This run uses the IHP SG13G2 PDK with a modified .lib file. The gates' delay, capacitance and power values were changed, so the results differ from those of the original IHP SG13G2. The other PDK files (.lef, .gds, wire RC) are unchanged.

**src/rtl/mem_access_unit_pkg.sv**
```systemverilog
// Shared definitions for the memory access unit and the controller that drives it.
package mem_access_unit_pkg;

    localparam int unsigned DATA_W_DEF  = 16;
    localparam int unsigned ADDR_W_DEF  = 12;
    localparam int unsigned TIMEOUT_DEF = 15;

    // Instruction field positions within the instruction register.
    localparam int unsigned OPCODE_MSB = 15;
    localparam int unsigned OPCODE_LSB = 12;
    localparam int unsigned FUNC_MSB   = 8;
    localparam int unsigned FUNC_LSB   = 0;

    typedef enum logic [1:0] {
        IDLE,
        REQ,
        DONE,
        ERR
    } mau_state_e;

endpackage

```
**src/rtl/mem_access_unit_wait_timer.sv**
```systemverilog
// Bus wait counter: counts cycles while enabled and flags the last permitted cycle.
module wait_timer
    import mem_access_unit_pkg::*;
#(
    parameter int unsigned LIMIT = TIMEOUT_DEF
) (
    input  logic clk,
    input  logic rst,
    input  logic clear,
    input  logic enable,
    output logic expired
);

    localparam int unsigned CNT_W = $clog2(LIMIT + 1);

    logic [CNT_W-1:0] cnt_q, cnt_d;

    // expired is high during the LIMIT-th enabled cycle after a clear.
    assign expired = (cnt_q == CNT_W'(LIMIT - 1));

    // Next count: clear wins, otherwise advance while enabled and saturate at the limit.
    always_comb begin
        cnt_d = cnt_q;
        if (clear) begin
            cnt_d = '0;
        end else if (enable && !expired) begin
            cnt_d = cnt_q + CNT_W'(1);
        end
    end

    // Counter register with synchronous reset.
    always_ff @(posedge clk) begin
        if (rst) begin
            cnt_q <= '0;
        end else begin
            cnt_q <= cnt_d;
        end
    end

endmodule

```
**src/rtl/mem_access_unit.sv**
```systemverilog
// Memory access unit: turns controller read/write commands into one handshaked
// bus transaction, captures read data into IR/MDR and stalls the controller meanwhile.
module mem_access_unit
    import mem_access_unit_pkg::*;
#(
    parameter int unsigned DATA_W  = DATA_W_DEF,
    parameter int unsigned ADDR_W  = ADDR_W_DEF,
    parameter int unsigned TIMEOUT = TIMEOUT_DEF
) (
    input  logic              clk,
    input  logic              rst,
    input  logic              mem_read,
    input  logic              mem_write,
    input  logic              iord,
    input  logic              ir_write,
    input  logic [ADDR_W-1:0] pc,
    input  logic [ADDR_W-1:0] alu_out,
    input  logic [DATA_W-1:0] wdata,
    output logic              bus_req,
    output logic              bus_we,
    output logic [ADDR_W-1:0] bus_addr,
    output logic [DATA_W-1:0] bus_wdata,
    input  logic [DATA_W-1:0] bus_rdata,
    input  logic              bus_ack,
    output logic [DATA_W-1:0] ir,
    output logic [3:0]        opcode,
    output logic [8:0]        func,
    output logic [DATA_W-1:0] mdr,
    output logic              stall,
    output logic              bus_err
);

    mau_state_e state_q, state_d;

    logic [ADDR_W-1:0] addr_q, addr_d;
    logic [DATA_W-1:0] wdata_q, wdata_d;
    logic              we_q, we_d;
    logic              cap_ir_q, cap_ir_d;
    logic [DATA_W-1:0] ir_q, ir_d;
    logic [DATA_W-1:0] mdr_q, mdr_d;

    logic cmd_valid;
    logic cmd_illegal;
    logic timer_clear;
    logic timer_en;
    logic timer_expired;

    assign cmd_valid   = mem_read ^ mem_write;
    assign cmd_illegal = mem_read & mem_write;

    wait_timer #(
        .LIMIT (TIMEOUT)
    ) u_wait_timer (
        .clk     (clk),
        .rst     (rst),
        .clear   (timer_clear),
        .enable  (timer_en),
        .expired (timer_expired)
    );

    // State register.
    always_ff @(posedge clk) begin
        if (rst) begin
            state_q <= IDLE;
        end else begin
            state_q <= state_d;
        end
    end

    // Next-state logic; an acknowledge in the last permitted cycle still completes.
    always_comb begin
        state_d = state_q;
        unique case (state_q)
            IDLE: begin
                if (cmd_illegal) begin
                    state_d = ERR;
                end else if (cmd_valid) begin
                    state_d = REQ;
                end
            end
            REQ: begin
                if (bus_ack) begin
                    state_d = DONE;
                end else if (timer_expired) begin
                    state_d = ERR;
                end
            end
            DONE:    state_d = IDLE;
            ERR:     state_d = ERR;
            default: state_d = IDLE;
        endcase
    end

    // Moore/Mealy outputs decoded from the current state.
    always_comb begin
        bus_req     = 1'b0;
        bus_we      = 1'b0;
        stall       = 1'b0;
        bus_err     = 1'b0;
        timer_clear = 1'b1;
        timer_en    = 1'b0;
        unique case (state_q)
            IDLE: stall = cmd_valid;
            REQ: begin
                bus_req     = 1'b1;
                bus_we      = we_q;
                stall       = 1'b1;
                timer_clear = 1'b0;
                timer_en    = 1'b1;
            end
            DONE: stall = 1'b0;
            ERR: begin
                stall   = 1'b1;
                bus_err = 1'b1;
            end
            default: stall = 1'b0;
        endcase
    end

    // Request latches load on command acceptance; IR/MDR load only on an acknowledged read.
    always_comb begin
        addr_d   = addr_q;
        wdata_d  = wdata_q;
        we_d     = we_q;
        cap_ir_d = cap_ir_q;
        ir_d     = ir_q;
        mdr_d    = mdr_q;
        if (state_q == IDLE && cmd_valid) begin
            addr_d   = iord ? alu_out : pc;
            wdata_d  = wdata;
            we_d     = mem_write;
            cap_ir_d = ~iord & ir_write;
        end
        if (state_q == REQ && bus_ack && !we_q) begin
            mdr_d = bus_rdata;
            if (cap_ir_q) begin
                ir_d = bus_rdata;
            end
        end
    end

    // Datapath registers; reset overrides any same-cycle capture.
    always_ff @(posedge clk) begin
        if (rst) begin
            addr_q   <= '0;
            wdata_q  <= '0;
            we_q     <= 1'b0;
            cap_ir_q <= 1'b0;
            ir_q     <= '0;
            mdr_q    <= '0;
        end else begin
            addr_q   <= addr_d;
            wdata_q  <= wdata_d;
            we_q     <= we_d;
            cap_ir_q <= cap_ir_d;
            ir_q     <= ir_d;
            mdr_q    <= mdr_d;
        end
    end

    assign bus_addr  = addr_q;
    assign bus_wdata = wdata_q;
    assign ir        = ir_q;
    assign mdr       = mdr_q;
    assign opcode    = ir_q[OPCODE_MSB:OPCODE_LSB];
    assign func      = ir_q[FUNC_MSB:FUNC_LSB];

endmodule

```
**config.mk**
```make
export PLATFORM = ihp-sg13g2
export DESIGN_NAME = mem_access_unit
export DESIGN_NICKNAME = d
export VERILOG_FILES = /design/src/rtl/mem_access_unit_pkg.sv /design/src/rtl/mem_access_unit_wait_timer.sv /design/src/rtl/mem_access_unit.sv
export SDC_FILE = /design/constraint.sdc
export NUM_CORES = 1
export LEC_CHECK = 0
export BUFFER_PORTS_ARGS = -buffer_cell sg13g2_buf_1
export CAP_MARGIN = 0
export CORE_UTILIZATION = 30
export DETAILED_ROUTE_END_ITERATION = 10
export HOLD_SLACK_MARGIN = 0.05
export LIB_FILES = /design/modified/sg13g2_stdcell_typ_1p20V_25C.lib
export PLACE_DENSITY_LB_ADDON = 0.15
export SKIP_LAST_GASP = 1
export SLEW_MARGIN = 20
export SYNTH_ARGS = -nofsm -noshare
export SYNTH_HDL_FRONTEND = slang
export SYNTH_SLANG_ARGS = --single-unit
```
**constraint.sdc**
```tcl
create_clock -name clk -period 1.6 [get_ports clk]
set_input_delay 0.08 -clock clk [delete_from_list [all_inputs] [get_ports clk]]
set_output_delay 0.08 -clock clk [all_outputs]
set_load 0.02 [all_outputs]
```
**ihp-sg13g2_excerpts/config.mk**
```make
# Some lines of ihp-sg13g2/config.mk
# A value set with ?= is a default, which the design's own settings replace.
export DONT_USE_CELLS += \
sg13g2_lgcp_1 \
sg13g2_sighold \
sg13g2_slgcp_1 \
sg13g2_dfrbp_2
export IO_PLACER_V ?= Metal2
export IO_PLACER_H ?= Metal3
export MIN_ROUTING_LAYER    ?= Metal2
export MAX_ROUTING_LAYER    ?= Metal5
```
**ihp-sg13g2_excerpts/tech.lef**
```lef
# Some lines of ihp-sg13g2/lef/sg13g2_tech.lef
LAYER Metal2
  TYPE ROUTING ;
  DIRECTION VERTICAL ;
  PITCH 0.48 ;
  WIDTH 0.20 ;
END Metal2
LAYER Metal3
  TYPE ROUTING ;
  DIRECTION HORIZONTAL ;
  PITCH 0.42 ;
  WIDTH 0.20 ;
END Metal3
LAYER Metal4
  TYPE ROUTING ;
  DIRECTION VERTICAL ;
  PITCH 0.48 ;
  WIDTH 0.20 ;
END Metal4
LAYER Metal5
  TYPE ROUTING ;
  DIRECTION HORIZONTAL ;
  PITCH 0.42 ;
  WIDTH 0.20 ;
END Metal5
# Some lines of ihp-sg13g2/lef/sg13g2_stdcell.lef
SITE CoreSite
  CLASS CORE ;
  SIZE 0.48 BY 3.78 ;
END CoreSite
```
**ihp-sg13g2_excerpts/setRC.tcl**
```tcl
# Some lines of ihp-sg13g2/setRC.tcl
# Resistance in kohm and capacitance in pF, per um of wire. Final timing uses extracted values instead.
set_layer_rc -layer Metal2 -resistance 2.53519E-03 -capacitance 1.69121E-04
set_layer_rc -layer Metal3 -resistance 1.54329E-03 -capacitance 1.82832E-04
set_layer_rc -layer Metal4 -resistance 6.31424E-04 -capacitance 1.66454E-04
set_layer_rc -layer Metal5 -resistance 6.84051E-04 -capacitance 8.57431E-05
set_wire_rc -signal -resistance 2.07259E-03 -capacitance 1.73072E-04
set_wire_rc -clock -resistance 2.48603E-03 -capacitance 1.44812E-04
```
**ihp-sg13g2_excerpts/modified/cells.lib**
```liberty
/* Modified .lib (not the original IHP SG13G2 values) */
/* An excerpt, not the whole library; the values are the modified ones that the flow read. It holds,
   for a selection of cell families, the type with the most instances after synthesis (run 1). Some
   cells of the worst setup path after layout (run 1) are included. Delay tables are given for some
   arcs of that path, cut to the rows and columns near its slews and loads. Further tables are
   examples, with their first few index points only. Other cells, attributes and tables are omitted.
   */
/* /design/modified/sg13g2_stdcell_typ_1p20V_25C.lib (modified) */
library (sg13g2_stdcell_typ_1p20V_25C) {
  delay_model : table_lookup;
  capacitive_load_unit (1,pf);
  leakage_power_unit : "1pW";
  time_unit : "1ns";
  voltage_unit : "1V";
  nom_voltage : 1.2;
  power_lut_template (POWER_7x7ds1) {
    variable_1 : input_transition_time;
    variable_2 : total_output_net_capacitance;
  }
  lu_table_template (TIMING_DELAY_7x7ds1) {
    variable_1 : input_net_transition;
    variable_2 : total_output_net_capacitance;
  }
  power_lut_template (passive_POWER_7x1ds1) {
    variable_1 : input_transition_time;
  }
  cell (sg13g2_a21oi_1) {
    area : 9.072;
    cell_leakage_power : 137.372;
    pin (Y) {
      direction : "output";
      function : "!((A1*A2)+B1)";
      max_capacitance : 0.3;
      timing () {
        related_pin : "A1";
        timing_sense : negative_unate;
        timing_type : combinational;
        cell_rise (TIMING_DELAY_7x7ds1) {
          index_1 ("0.0186, 0.0966, 0.174");
          index_2 ("0.001, 0.0234, 0.039");
          values ( \
            "0.0755254, 0.287712, 0.432665", \
            "0.116963, 0.339971, 0.485607", \
            "0.139646, 0.383908, 0.531397" \
          );
        }
      }
      internal_power () {
        related_pin : "B1";
        rise_power (POWER_7x7ds1) {
          index_1 ("0.0186, 0.0966, 0.174");
          index_2 ("0.001, 0.0234");
          values ( \
            "0.00280007, 0.00335874", \
            "0.00272585, 0.00304801", \
            "0.00291813, 0.00295243" \
          );
        }
      }
    }
    pin (A1) {
      direction : "input";
      capacitance : 0.00232072;
      rise_capacitance : 0.00229916;
      fall_capacitance : 0.00234228;
    }
    pin (A2) {
      direction : "input";
      capacitance : 0.00234811;
      rise_capacitance : 0.00238378;
      fall_capacitance : 0.00231243;
    }
    pin (B1) {
      direction : "input";
      capacitance : 0.00221628;
      rise_capacitance : 0.00227058;
      fall_capacitance : 0.002162;
    }
  }
  cell (sg13g2_and2_1) {
    area : 9.072;
    pin (X) {
      direction : "output";
      function : "(A*B)";
      max_capacitance : 0.3;
      timing () {
        related_pin : "B";
        timing_sense : positive_unate;
        timing_type : combinational;
        cell_rise (TIMING_DELAY_7x7ds1) {
          index_1 ("0.0966, 0.174, 0.3294");
          index_2 ("0.001, 0.0234, 0.039");
          values ( \
            "0.090586, 0.152558, 0.191403", \
            "0.109345, 0.172384, 0.21128", \
            "0.136405, 0.20169, 0.240516" \
          );
        }
      }
    }
    pin (A) {
      direction : "input";
      capacitance : 0.00221203;
      rise_capacitance : 0.0022136;
      fall_capacitance : 0.00221044;
    }
    pin (B) {
      direction : "input";
      capacitance : 0.00220642;
      rise_capacitance : 0.00225286;
      fall_capacitance : 0.00215998;
    }
  }
  cell (sg13g2_and3_1) {
    area : 12.7008;
    cell_leakage_power : 193.594;
    pin (X) {
      direction : "output";
      function : "(A*B*C)";
      max_capacitance : 0.3;
    }
    pin (A) {
      direction : "input";
      capacitance : 0.00220608;
      rise_capacitance : 0.00219988;
      fall_capacitance : 0.00221226;
    }
    pin (B) {
      direction : "input";
      capacitance : 0.00218754;
      rise_capacitance : 0.00222418;
      fall_capacitance : 0.00215089;
    }
    pin (C) {
      direction : "input";
      capacitance : 0.00219456;
      rise_capacitance : 0.00224165;
      fall_capacitance : 0.00214746;
    }
  }
  cell (sg13g2_buf_1) {
    area : 7.2576;
    cell_leakage_power : 175.404;
    pin (X) {
      direction : "output";
      function : "A";
      max_capacitance : 0.3;
    }
    pin (A) {
      direction : "input";
      capacitance : 0.00158437;
      rise_capacitance : 0.00160491;
      fall_capacitance : 0.00156383;
    }
  }
  cell (sg13g2_buf_2) {
    area : 9.072;
    pin (X) {
      direction : "output";
      function : "A";
      max_capacitance : 0.6;
      timing () {
        related_pin : "A";
        timing_sense : positive_unate;
        timing_type : combinational;
        cell_rise (TIMING_DELAY_7x7ds1) {
          index_1 ("0.0186, 0.0966");
          index_2 ("0.001, 0.0468, 0.078");
          values ( \
            "0.0857845, 0.193089, 0.26005", \
            "0.143068, 0.252026, 0.318913" \
          );
        }
      }
    }
    pin (A) {
      direction : "input";
      capacitance : 0.00183348;
      rise_capacitance : 0.0018641;
      fall_capacitance : 0.00180286;
    }
  }
  cell (sg13g2_dfrbpq_1) {
    area : 48.9888;
    cell_leakage_power : 490.095;
    pin (Q) {
      direction : "output";
      function : "IQ";
      max_capacitance : 0.3;
      timing () {
        related_pin : "CLK";
        timing_sense : non_unate;
        timing_type : rising_edge;
        cell_rise (TIMING_DELAY_7x7ds1) {
          index_1 ("0.0186, 0.0966, 0.174");
          index_2 ("0.0234, 0.039");
          values ( \
            "0.294669, 0.35228", \
            "0.345404, 0.403168", \
            "0.379383, 0.437132" \
          );
        }
      }
    }
    pin (CLK) {
      direction : "input";
      capacitance : 0.00268659;
      rise_capacitance : 0.00288027;
      fall_capacitance : 0.00246063;
      internal_power () {
        rise_power (passive_POWER_7x1ds1) {
          index_1 ("0.0186, 0.0966, 0.174");
          values ( \
            "0.0132562, 0.0127926, 0.0128243" \
          );
        }
      }
    }
    pin (D) {
      direction : "input";
      capacitance : 0.00137703;
      rise_capacitance : 0.00136724;
      fall_capacitance : 0.00138683;
    }
    pin (RESET_B) {
      direction : "input";
      capacitance : 0.00493406;
      rise_capacitance : 0.00494369;
      fall_capacitance : 0.00492603;
    }
    ff (IQ,IQN) {
      clear : "RESET_B'";
      clocked_on : "CLK";
      next_state : "D";
    }
  }
  cell (sg13g2_inv_1) {
    area : 5.4432;
    cell_leakage_power : 98.915;
    pin (Y) {
      direction : "output";
      function : "!(A)";
      max_capacitance : 0.3;
    }
    pin (A) {
      direction : "input";
      capacitance : 0.00226529;
      rise_capacitance : 0.00230617;
      fall_capacitance : 0.00222441;
    }
  }
  cell (sg13g2_inv_4) {
    area : 10.8864;
    pin (Y) {
      direction : "output";
      function : "!(A)";
      max_capacitance : 1.2;
      timing () {
        related_pin : "A";
        timing_sense : negative_unate;
        timing_type : combinational;
        cell_rise (TIMING_DELAY_7x7ds1) {
          index_1 ("0.0186, 0.0966");
          index_2 ("0.001, 0.0936, 0.156");
          values ( \
            "0.0259005, 0.130835, 0.198115", \
            "0.0481523, 0.196577, 0.266461" \
          );
        }
      }
    }
    pin (A) {
      direction : "input";
      capacitance : 0.00886467;
      rise_capacitance : 0.00902362;
      fall_capacitance : 0.00870564;
    }
  }
  cell (sg13g2_mux2_1) {
    area : 18.144;
    cell_leakage_power : 236.485;
    pin (X) {
      direction : "output";
      function : "(!S*A0)+(S*A1)";
      max_capacitance : 0.3;
      timing () {
        related_pin : "A0";
        timing_sense : positive_unate;
        timing_type : combinational;
        cell_rise (TIMING_DELAY_7x7ds1) {
          index_1 ("0.0186, 0.0966");
          index_2 ("0.001, 0.0234");
          values ( \
            "0.1112, 0.2106", \
            "0.161187, 0.261055" \
          );
        }
      }
      internal_power () {
        related_pin : "S";
        rise_power (POWER_7x7ds1) {
          index_1 ("0.0186, 0.0966, 0.174");
          index_2 ("0.001, 0.0234, 0.039");
          values ( \
            "0.0155213, 0.0161721, 0.0162191", \
            "0.0153651, 0.0159829, 0.0160828", \
            "0.0153117, 0.0158085, 0.0159138" \
          );
        }
      }
    }
    pin (A0) {
      direction : "input";
      capacitance : 0.00280836;
      rise_capacitance : 0.00285124;
      fall_capacitance : 0.00276546;
    }
    pin (A1) {
      direction : "input";
      capacitance : 0.00291346;
      rise_capacitance : 0.00295617;
      fall_capacitance : 0.00287074;
    }
    pin (S) {
      direction : "input";
      capacitance : 0.00510081;
      rise_capacitance : 0.00514756;
      fall_capacitance : 0.00505407;
    }
  }
  cell (sg13g2_nand2b_2) {
    area : 14.5152;
    pin (Y) {
      direction : "output";
      function : "!(!A_N*B)";
      max_capacitance : 0.6;
      timing () {
        related_pin : "B";
        timing_sense : negative_unate;
        timing_type : combinational;
        cell_fall (TIMING_DELAY_7x7ds1) {
          index_1 ("0.0966, 0.174");
          index_2 ("0.001, 0.0468, 0.078");
          values ( \
            "0.0466065, 0.163561, 0.228337", \
            "0.0578337, 0.198005, 0.266725" \
          );
        }
      }
    }
    pin (A_N) {
      direction : "input";
      capacitance : 0.00195772;
      rise_capacitance : 0.00198656;
      fall_capacitance : 0.00192888;
    }
    pin (B) {
      direction : "input";
      capacitance : 0.00499794;
      rise_capacitance : 0.00508046;
      fall_capacitance : 0.00491542;
    }
  }
  cell (sg13g2_nand3_1) {
    area : 9.072;
    cell_leakage_power : 100.263;
    pin (Y) {
      direction : "output";
      function : "!(A*B*C)";
      max_capacitance : 0.3;
    }
    pin (A) {
      direction : "input";
      capacitance : 0.002563;
      rise_capacitance : 0.00259501;
      fall_capacitance : 0.00253098;
    }
    pin (B) {
      direction : "input";
      capacitance : 0.00267845;
      rise_capacitance : 0.00277227;
      fall_capacitance : 0.00258462;
    }
    pin (C) {
      direction : "input";
      capacitance : 0.00265146;
      rise_capacitance : 0.00275922;
      fall_capacitance : 0.0025437;
    }
  }
  cell (sg13g2_nor2b_1) {
    area : 9.072;
    cell_leakage_power : 257.911;
    pin (Y) {
      direction : "output";
      function : "!(A+!B_N)";
      max_capacitance : 0.3;
      timing () {
        related_pin : "A";
        timing_sense : negative_unate;
        timing_type : combinational;
        cell_rise (TIMING_DELAY_7x7ds1) {
          index_1 ("0.0186, 0.0966, 0.174");
          index_2 ("0.001, 0.0234, 0.039");
          values ( \
            "0.0512169, 0.243728, 0.374471", \
            "0.0844684, 0.294872, 0.425782", \
            "0.102394, 0.343363, 0.476338" \
          );
        }
      }
    }
    pin (A) {
      direction : "input";
      capacitance : 0.00242649;
      rise_capacitance : 0.00248783;
      fall_capacitance : 0.00236515;
    }
    pin (B_N) {
      direction : "input";
      capacitance : 0.00188072;
      rise_capacitance : 0.00190579;
      fall_capacitance : 0.00185566;
    }
  }
  cell (sg13g2_o21ai_1) {
    area : 9.072;
    cell_leakage_power : 151.968;
    pin (Y) {
      direction : "output";
      function : "!((A1+A2)*B1)";
      max_capacitance : 0.3;
      timing () {
        related_pin : "A1";
        timing_sense : negative_unate;
        timing_type : combinational;
        cell_rise (TIMING_DELAY_7x7ds1) {
          index_1 ("0.0186, 0.0966, 0.174");
          index_2 ("0.001, 0.0234");
          values ( \
            "0.0721888, 0.241517", \
            "0.102976, 0.276515", \
            "0.122995, 0.306466" \
          );
        }
      }
    }
    pin (A1) {
      direction : "input";
      capacitance : 0.00337155;
      rise_capacitance : 0.00346418;
      fall_capacitance : 0.00327892;
    }
    pin (A2) {
      direction : "input";
      capacitance : 0.0033406;
      rise_capacitance : 0.00352754;
      fall_capacitance : 0.00315366;
    }
    pin (B1) {
      direction : "input";
      capacitance : 0.00320963;
      rise_capacitance : 0.00329962;
      fall_capacitance : 0.00311964;
    }
  }
  cell (sg13g2_or2_1) {
    area : 9.072;
    cell_leakage_power : 166.598;
    pin (X) {
      direction : "output";
      function : "(A+B)";
      max_capacitance : 0.3;
      timing () {
        related_pin : "A";
        timing_sense : positive_unate;
        timing_type : combinational;
        cell_rise (TIMING_DELAY_7x7ds1) {
          index_1 ("0.0186, 0.0966, 0.174");
          index_2 ("0.001, 0.0234, 0.039");
          values ( \
            "0.0839864, 0.182288, 0.247003", \
            "0.13936, 0.238442, 0.303236", \
            "0.175071, 0.275447, 0.34018" \
          );
        }
      }
    }
    pin (A) {
      direction : "input";
      capacitance : 0.00246875;
      rise_capacitance : 0.0024593;
      fall_capacitance : 0.00247819;
    }
    pin (B) {
      direction : "input";
      capacitance : 0.00229712;
      rise_capacitance : 0.00234896;
      fall_capacitance : 0.00224527;
    }
  }
  cell (sg13g2_tiehi) {
    area : 7.2576;
    cell_leakage_power : 90.0025;
    pin (L_HI) {
      direction : "output";
      function : "1";
    }
  }
  cell (sg13g2_xor2_1) {
    area : 14.5152;
    cell_leakage_power : 321.582;
    pin (X) {
      direction : "output";
      function : "(A^B)";
      max_capacitance : 0.3;
      timing () {
        related_pin : "A";
        timing_sense : non_unate;
        timing_type : combinational;
        cell_rise (TIMING_DELAY_7x7ds1) {
          index_1 ("0.0186, 0.0966");
          index_2 ("0.001, 0.0234");
          values ( \
            "0.0657733, 0.213547", \
            "0.0978204, 0.250619" \
          );
        }
      }
    }
    pin (A) {
      direction : "input";
      capacitance : 0.00430895;
      rise_capacitance : 0.00436024;
      fall_capacitance : 0.00425766;
    }
    pin (B) {
      direction : "input";
      capacitance : 0.00385171;
      rise_capacitance : 0.00391258;
      fall_capacitance : 0.00379084;
    }
  }
}
```
# results with the modified .lib
; ---- Cells and area after synthesis (run 1), for the excerpt's cell types
[synth_cell_usage]
columns = lib_cell, n, total_area_um2
row1 = dfrbpq_1, 68, 3331.2
row2 = a21oi_1, 47, 426.4
row3 = o21ai_1, 38, 344.7
row4 = buf_1, 34, 246.8
row5 = nand3_1, 33, 299.4
row6 = nor2b_1, 33, 299.4
row7 = mux2_1, 28, 508.0
row8 = buf_2, 11, 99.8
row9 = inv_1, 4, 21.8
row10 = xor2_1, 3, 43.5
row11 = and3_1, 2, 25.4
row12 = and2_1, 2, 18.1
row13 = nand2b_2, 1, 14.5
row14 = inv_4, 1, 10.9
row15 = or2_1, 1, 9.1
row16 = tiehi, 1, 7.3
row17 = other types (11), 43, 488.1
row18 = all cells, 350, 6194.4

; ---- Worst setup path after layout (run 1), arc by arc
; Extracted parasitics: loads include the wires, and delays are computed at the effective capacitance, not at the whole load.
[layout_path_start]
path_kind = register -> output
launch_clk_at_ns = 0.4002
[layout_arcs]
columns = lib_cell, arc, edges, wire_delay_in_ns, input_transition_ns, load_cap_pF, arc_delay_ns
row1 = dfrbpq_1, CLK -> Q, rise -> rise, 0.0000, 0.0429, 0.0281, 0.3275
row2 = nand2b_2, B -> Y, rise -> fall, 0.0003, 0.1590, 0.0166, 0.1018
row3 = inv_4, A -> Y, fall -> rise, 0.0003, 0.0781, 0.0216, 0.0736
row4 = buf_2, A -> X, rise -> rise, 0.0001, 0.0592, 0.0294, 0.1823
row5 = and2_1, B -> X, rise -> rise, 0.0002, 0.1068, 0.0080, 0.1123
row6 = buf_2, A -> X, rise -> rise, 0.0002, 0.0421, 0.0253, 0.1600
[layout_capture]
t_arrival_ns = 1.3593
required_ns = 1.5200
path_slack_ns = 0.1607

# results with the modified .lib
==> run_results.csv, run 1 <==
group,metric,value,unit
outcome,status,"finished with violations",
outcome,violations,"max-fanout violations",
synthesis,syn_area,6190,um^2
routing,ant_nets,0,
worst_setup_path,worstPathMaxFanout,7,
worst_hold_path,hold_path.class,"in2reg",
worst_setup_path,startpoint_type,"flip-flop",
synthesis,netlist_instances,350,
worst_setup_path,r2r_cells,5,
synthesis,synth_seq_area_share,0.538,
placement,dpl_cell_area,7610,um^2
synthesis,avgSynthCellArea,17.7,um^2
floorplanning,row_count,37,
pwr,ir_drop,9660,uV
pwr,power.share.combinational,0.091,
pwr,p_clk_frac,0.494,
placement,dp.cells,557,
routing,num_vias,3190,
pwr,power_density,780,nW/um^2
floorplanning,die_area,31900,um^2
timing,worstMarginPinSlew,0.373,ns
floorplanning,die_width,179,um
pwr,swShare,0.125,
pwr,total_power,7.09,mW
routing,drc,0,
synthesis,ys_types,27,
routing,first_iter_violations,72,
timing,fin_ws,0.161,ns
clock_tree,cts-buffers-inserted,17,
clock_tree,cts.path.max_buffers,2,
worst_setup_path,crit_type,"reg2out",
global_route,grt-ovfl-total,0,
floorplanning,core_area,20000,um^2
timing,finalCritPeriodShare,0.900,
cells_and_area,diodes,0,
cells_and_area,fin_util,0.454,
timing,drv_fanout,1,
worst_setup_path,critPathArrivalTime,1.36,ns
synthesis,synth_top_area_frac,0.538,
clock_tree,ctsRootBufferMaster,"buf_8",
floorplanning,initial_utilization,0.310,
timing,setup_viol_count_final,0,
synthesis,synth_warnings,1,
synthesis,synth_top_cells_by_count,"dfrbpq_1, a21oi_1, o21ai_1",
global_route,grt_pass1_vias,3455,
pwr,p_seq_frac,0.415,
global_route,antenna_found_initial,0,
timing,final.setup_skew,0.0125,ns
synthesis,synth_ff_type,"dfrbpq_1",
timing,fin_crit,1.44,ns
routing,drt_wl_total,15000,um
worst_setup_path,r2r_slack,0.18,ns
pwr,p_int,6.20,mW
cells_and_area,nets,673,
clock_tree,cts_sinks,68,
floorplanning,n_tap_cell,0,
synthesis,synth_most_common_cell,"dfrbpq_1",
routing,via_per_inst,5.15,
placement,io_buffer_count,139,
worst_setup_path,cp-end-kind,"primary output",
placement,gp_congestion,0.560,
timing,rsz0062_at_grt,"false",
timing,timing.fmax,0.695,GHz
global_route,grt_pass1_wl,22900,um
synthesis,ys_ff_latch,68,
cells_and_area,stdcell_count,620,
pwr,cellLeakagePower,1120,nW
worst_setup_path,worstPathRequired,1.52,ns
cells_and_area,syn_to_final_growth,46.7,%
cells_and_area,fin_area,9090,um^2
global_route,globalRouteTotalUtil,0.0639,
routing,dr.pass1.iters,4,
clock_tree,clk_latency,0.41,ns
floorplanning,die_height,179,um
job,drv_cap,0,
pwr,p_sw,889,uW
synthesis,yosys.area.top_type,"dfrbpq_1",
global_route,grt_max_degree,17,
placement,dp_slack,0.0405,ns
clock_tree,h-tree-depth,4,
worst_hold_path,hold_path_depth,3,
timing,final.setup.tns,0,ns
cells_and_area,drive_gt1_frac,0.0758,
synthesis,synthTopCellsByArea,"dfrbpq_1, mux2_1, a21oi_1",
timing,hold_viol_final,0,
timing,hold_slack,0.0689,ns
clock_tree,clk_pin_slew,0.04,ns
clock_tree,cts_tree,"built",
floorplanning,ioPinCount,140,
timing,drv_slew,0,
timing,relSlewSlack,0.851,
placement,dp_hpwl,11800,um
routing,routedWlPerCell,24.2,um
[cell families after synthesis]
family          count (synthesis)  synth area share
flops                          68             0.538
buf+inv                        54            0.0800
other cells                     1           0.00117
compound gates                 86             0.127
xor+xnor                        5            0.0117
mux                            28            0.0820
simple gates                  108             0.161
[final timing paths]
path	end	start
worst min register to register	bus_addr[8]$_SDFFE_PP0P_	bus_addr[8]$_SDFFE_PP0P_
worst max register to register	mdr[2]$_SDFFE_PP0P_	state_q[1]$_SDFFE_PP0P_
worst max-delay path	bus_we	state_q[0]$_SDFFE_PP0P_
worst min-delay path	state_q[1]$_SDFFE_PP0P_	mem_write
[flip-flops by register name, summed over array words and instances (netlist names)]
signal / cells
state_q: 2
we_q: 1
bus_wdata: 16
cap_ir_q: 1
bus_addr: 12
ir: 16
u_wait_timer.cnt_q: 4
mdr: 16
[placed cells by master (no fill, tap or decap), drive strengths merged]
master and count:
and2 2, or2 1, nor2b 33, xor2 3, nand2 1, a21oi 47
buf 219, nand4 1, dfrbpq 68, dlygate4sd3 33, tiehi 68, o21ai 38
xnor2 2, inv 5, nor4 1, a221oi 1, nand3b 1, nand3 33
nand2b 3, mux2 28, and3 2, nor2 2, nor3 28
[power by group through the flow]
stage	combinational, mW	sequential (mW)	clock (mW)
2_1_floorplan	0.311	3.02	0
3_5_place_dp	0.565	2.98	0
6_report	0.645	2.94	3.51
5_1_grt	0.706	2.95	3.63
4_1_cts	0.643	2.94	3.55
3_3_place_gp	0.561	2.98	0
[per-layer routing]
layer	vias up	global-route usage	routed length (um)
Metal3	35	0.107	7120
Metal2	1433	0.153	7750
Metal5	-	0	5
Metal1	1720	-	-
Metal4	2	0	123
[final cells by class]
type / instances / area, um^2
Inverter: 5 / 32.7
Sequential cell: 68 / 3330
Clock buffer: 29 / 924
Multi-Input combinational cell: 227 / 2370
Timing Repair Buffer: 223 / 1940
Fill cell: 1215 / 10900
Tie cell: 68 / 494
[worst max-delay path: stages, from the launching register on]
cell and delay [ns]:
dfrbpq_1 0.33, nand2b_2 0.10, inv_4 0.07, buf_2 0.18
and2_1 0.11, buf_2 0.16
[timing repair]
item / 4_1_cts / 5_1_grt
resized for setup: 0 / 7
endpoints found under the hold margin: 33 / 0
setup buffers: 0 / 1
endpoints found under the setup margin: 0 / 20
hold buffers: 33 / 0
No activity file was read; power rests on OpenSTA's default activity.
==> inputs of run 2 (changes only) <==
--- a/config.mk
+++ b/config.mk
@@ -7,6 +7,7 @@
 export LEC_CHECK = 0
 export BUFFER_PORTS_ARGS = -buffer_cell sg13g2_buf_1
 export CAP_MARGIN = 0
+export CORE_MARGIN = 24
 export CORE_UTILIZATION = 30
 export DETAILED_ROUTE_END_ITERATION = 10
 export HOLD_SLACK_MARGIN = 0.05
# results with the modified .lib
==> run_results.csv, run 2 (same netlist as run 1, synthesis figures left out) <==
group,metric,value,unit
timing,worstMarginPinSlew,0.288,ns
global_route,antenna_found_initial,0,
job,drv_cap,0,
floorplanning,initial_utilization,0.309,
global_route,grt-ovfl-total,0,
timing,final.setup_skew,0.00946,ns
floorplanning,die_area,36700,um^2
routing,via_per_inst,4.97,
placement,dp_hpwl,12800,um
pwr,p_seq_frac,0.414,
timing,timing.fmax,0.671,GHz
pwr,power_density,779,nW/um^2
cells_and_area,final_common_cell,"buf_1",
clock_tree,cts.path.max_buffers,2,
floorplanning,ioPinCount,140,
pwr,cellLeakagePower,1120,nW
timing,final.setup.tns,0,ns
pwr,p_int,6.21,mW
clock_tree,cts-buffers-inserted,17,
clock_tree,post_cts.repair.setup_buffers,0,
worst_setup_path,crit_type,"reg2out",
global_route,grt_pass1_wl,24200,um
pwr,p_sw,881,uW
worst_setup_path,r2r_end,"ir[7]$_SDFFE_PP0P_",
floorplanning,die_width,192,um
pwr,swShare,0.124,
routing,num_vias,3076,
clock_tree,clk_pin_slew,0.04,ns
worst_setup_path,cp-end-kind,"primary output",
clock_tree,cts_tree,"built",
cells_and_area,layout_common_cells,"buf_1, dfrbpq_1, tiehi, a21oi_1, o21ai_1",
worst_setup_path,path_delay_family,"buffers and inverters",
worst_setup_path,critical-path-slowest-cell,"dfrbpq_1",
cells_and_area,nets,672,
global_route,globalRouteTotalUtil,0.0599,
timing,hold_viol_final,0,
worst_setup_path,critPathCapture,"bus_req",
cells_and_area,syn_to_final_growth,46.9,%
cells_and_area,drive_gt1_frac,0.0743,
floorplanning,die_height,192,um
timing,relSlewSlack,0.885,
worst_setup_path,worstPathMaxFanout,7,
clock_tree,clk_latency,0.41,ns
global_route,grt_max_degree,17,
outcome,violations,"max-fanout violations",
timing,finalCritPeriodShare,0.931,
routing,drt_wl_total,16000,um
timing,fin_crit,1.49,ns
worst_setup_path,path_buf_inv,4,
worst_setup_path,crit_start,"state_q[0]$_SDFFE_PP0P_",
pwr,ir_drop,7180,uV
placement,gp_congestion,0.553,
timing,setup_viol_count_final,0,
global_route,grt_pass1_vias,3390,
routing,ant_nets,0,
worst_setup_path,r2r_slack,0.16,ns
floorplanning,core_area,20100,um^2
timing,fin_ws,0.110,ns
clock_tree,ctsRootBufferMaster,"buf_8",
worst_setup_path,worstReg2RegStart,"state_q[0]$_SDFFE_PP0P_",
timing,drv_slew,0,
timing,hold_slack,0.0629,ns
worst_setup_path,worstPathRequired,1.52,ns
worst_setup_path,r2r_cells,5,
pwr,p_clk_frac,0.492,
pwr,power.share.combinational,0.094,
placement,dp_slack,0.0737,ns
worst_setup_path,startpoint_type,"flip-flop",
routing,dr.pass1.iters,4,
cells_and_area,fin_area,9100,um^2
routing,first_iter_violations,174,
floorplanning,n_tap_cell,0,
worst_setup_path,crit_cells,5,
floorplanning,row_count,37,
clock_tree,h-tree-depth,4,
worst_setup_path,cpPeakStageDelay,0.33,ns
routing,routedWlPerCell,25.9,um
placement,dpl_cell_area,7600,um^2
timing,drv_fanout,1,
cells_and_area,fillers,1242,
cells_and_area,diodes,0,
worst_hold_path,hold_path.class,"in2reg",
placement,io_buffer_count,139,
routing,drc,0,
worst_setup_path,crit_chain,"nand2b_2 > inv_4 > buf_4 > buf_8 > buf_2",
outcome,status,"finished with violations",
clock_tree,cts_sinks,68,
worst_setup_path,critPathArrivalTime,1.41,ns
-- run 2: changes by cell type in the layout (fill, tap and decap cells not counted) --
cell	before	now
buf_2	14	12
buf_8	1	2
or2_2	1	0
buf_4	12	13
buf_1	176	175
or2_1	0	1
-- run 2: area by class of cell --
type                    instances  area, um^2  area share
flip-flops and latches         68        3330       0.366
multi-input cells             227        2360       0.260
repair buffers                222        1960       0.215
clock buffers                  29         924       0.101
tie cells                      68         494      0.0542
inverters                       5        32.7     0.00359
-- run 2: routing by layer --
metal,GRT usage,wire length [um],up-vias
Metal1,-,-,1721
Metal5,0,0,-
Metal4,0,150,0
Metal2,0.154,9200,1331
Metal3,0.0925,6680,24
-- run 2: worst min path at each step --
stage | slack (ns) | cells after the start | to | from
floorplan | 0.23 | 2 | bus_wdata[0]$_SDFFE_PP0P_ | wdata[0]
global placement | 0.33 | 3 | bus_wdata[13]$_SDFFE_PP0P_ | wdata[13]
detailed placement | 0.33 | 3 | bus_wdata[9]$_SDFFE_PP0P_ | wdata[9]
CTS | 0.05 | 3 | we_q$_SDFFE_PP0P_ | mem_write
global route | 0.06 | 3 | state_q[1]$_SDFFE_PP0P_ | mem_read
finish | 0.06 | 3 | state_q[1]$_SDFFE_PP0P_ | mem_read
-- run 2: stage by stage --
stage | total power [mW] | utilization | cells
floorplan | 3.33 | - | 417
global placement | 3.54 | 0.379 | 557
detailed placement | 3.55 | 0.379 | 557
CTS | 7.14 | 0.453 | 619
global route | 7.29 | 0.453 | 619
finish | 7.09 | 0.453 | 619
-- run 2: repair_timing --
item	in CTS	in global routing
cloned	0	0
resized for setup	4	6
setup endpoints to repair	1	16
hold buffers	33	0
pin swaps	0	0
hold endpoints to repair	33	0
-- run 2: tightest hold or removal path: stages --
cell      delay [ns]
buf_1           0.16
nand3b_1        0.07
a221oi_1        0.10
-- run 2: power by group through the flow --
stage	clock network, mW	registers, mW	logic [mW]
after floorplan	0	3.02	0.311
final	3.49	2.94	0.664
after global placement	0	2.97	0.568
after global routing	3.62	2.95	0.727
after CTS	3.54	2.94	0.660
after detailed placement	0	2.98	0.571
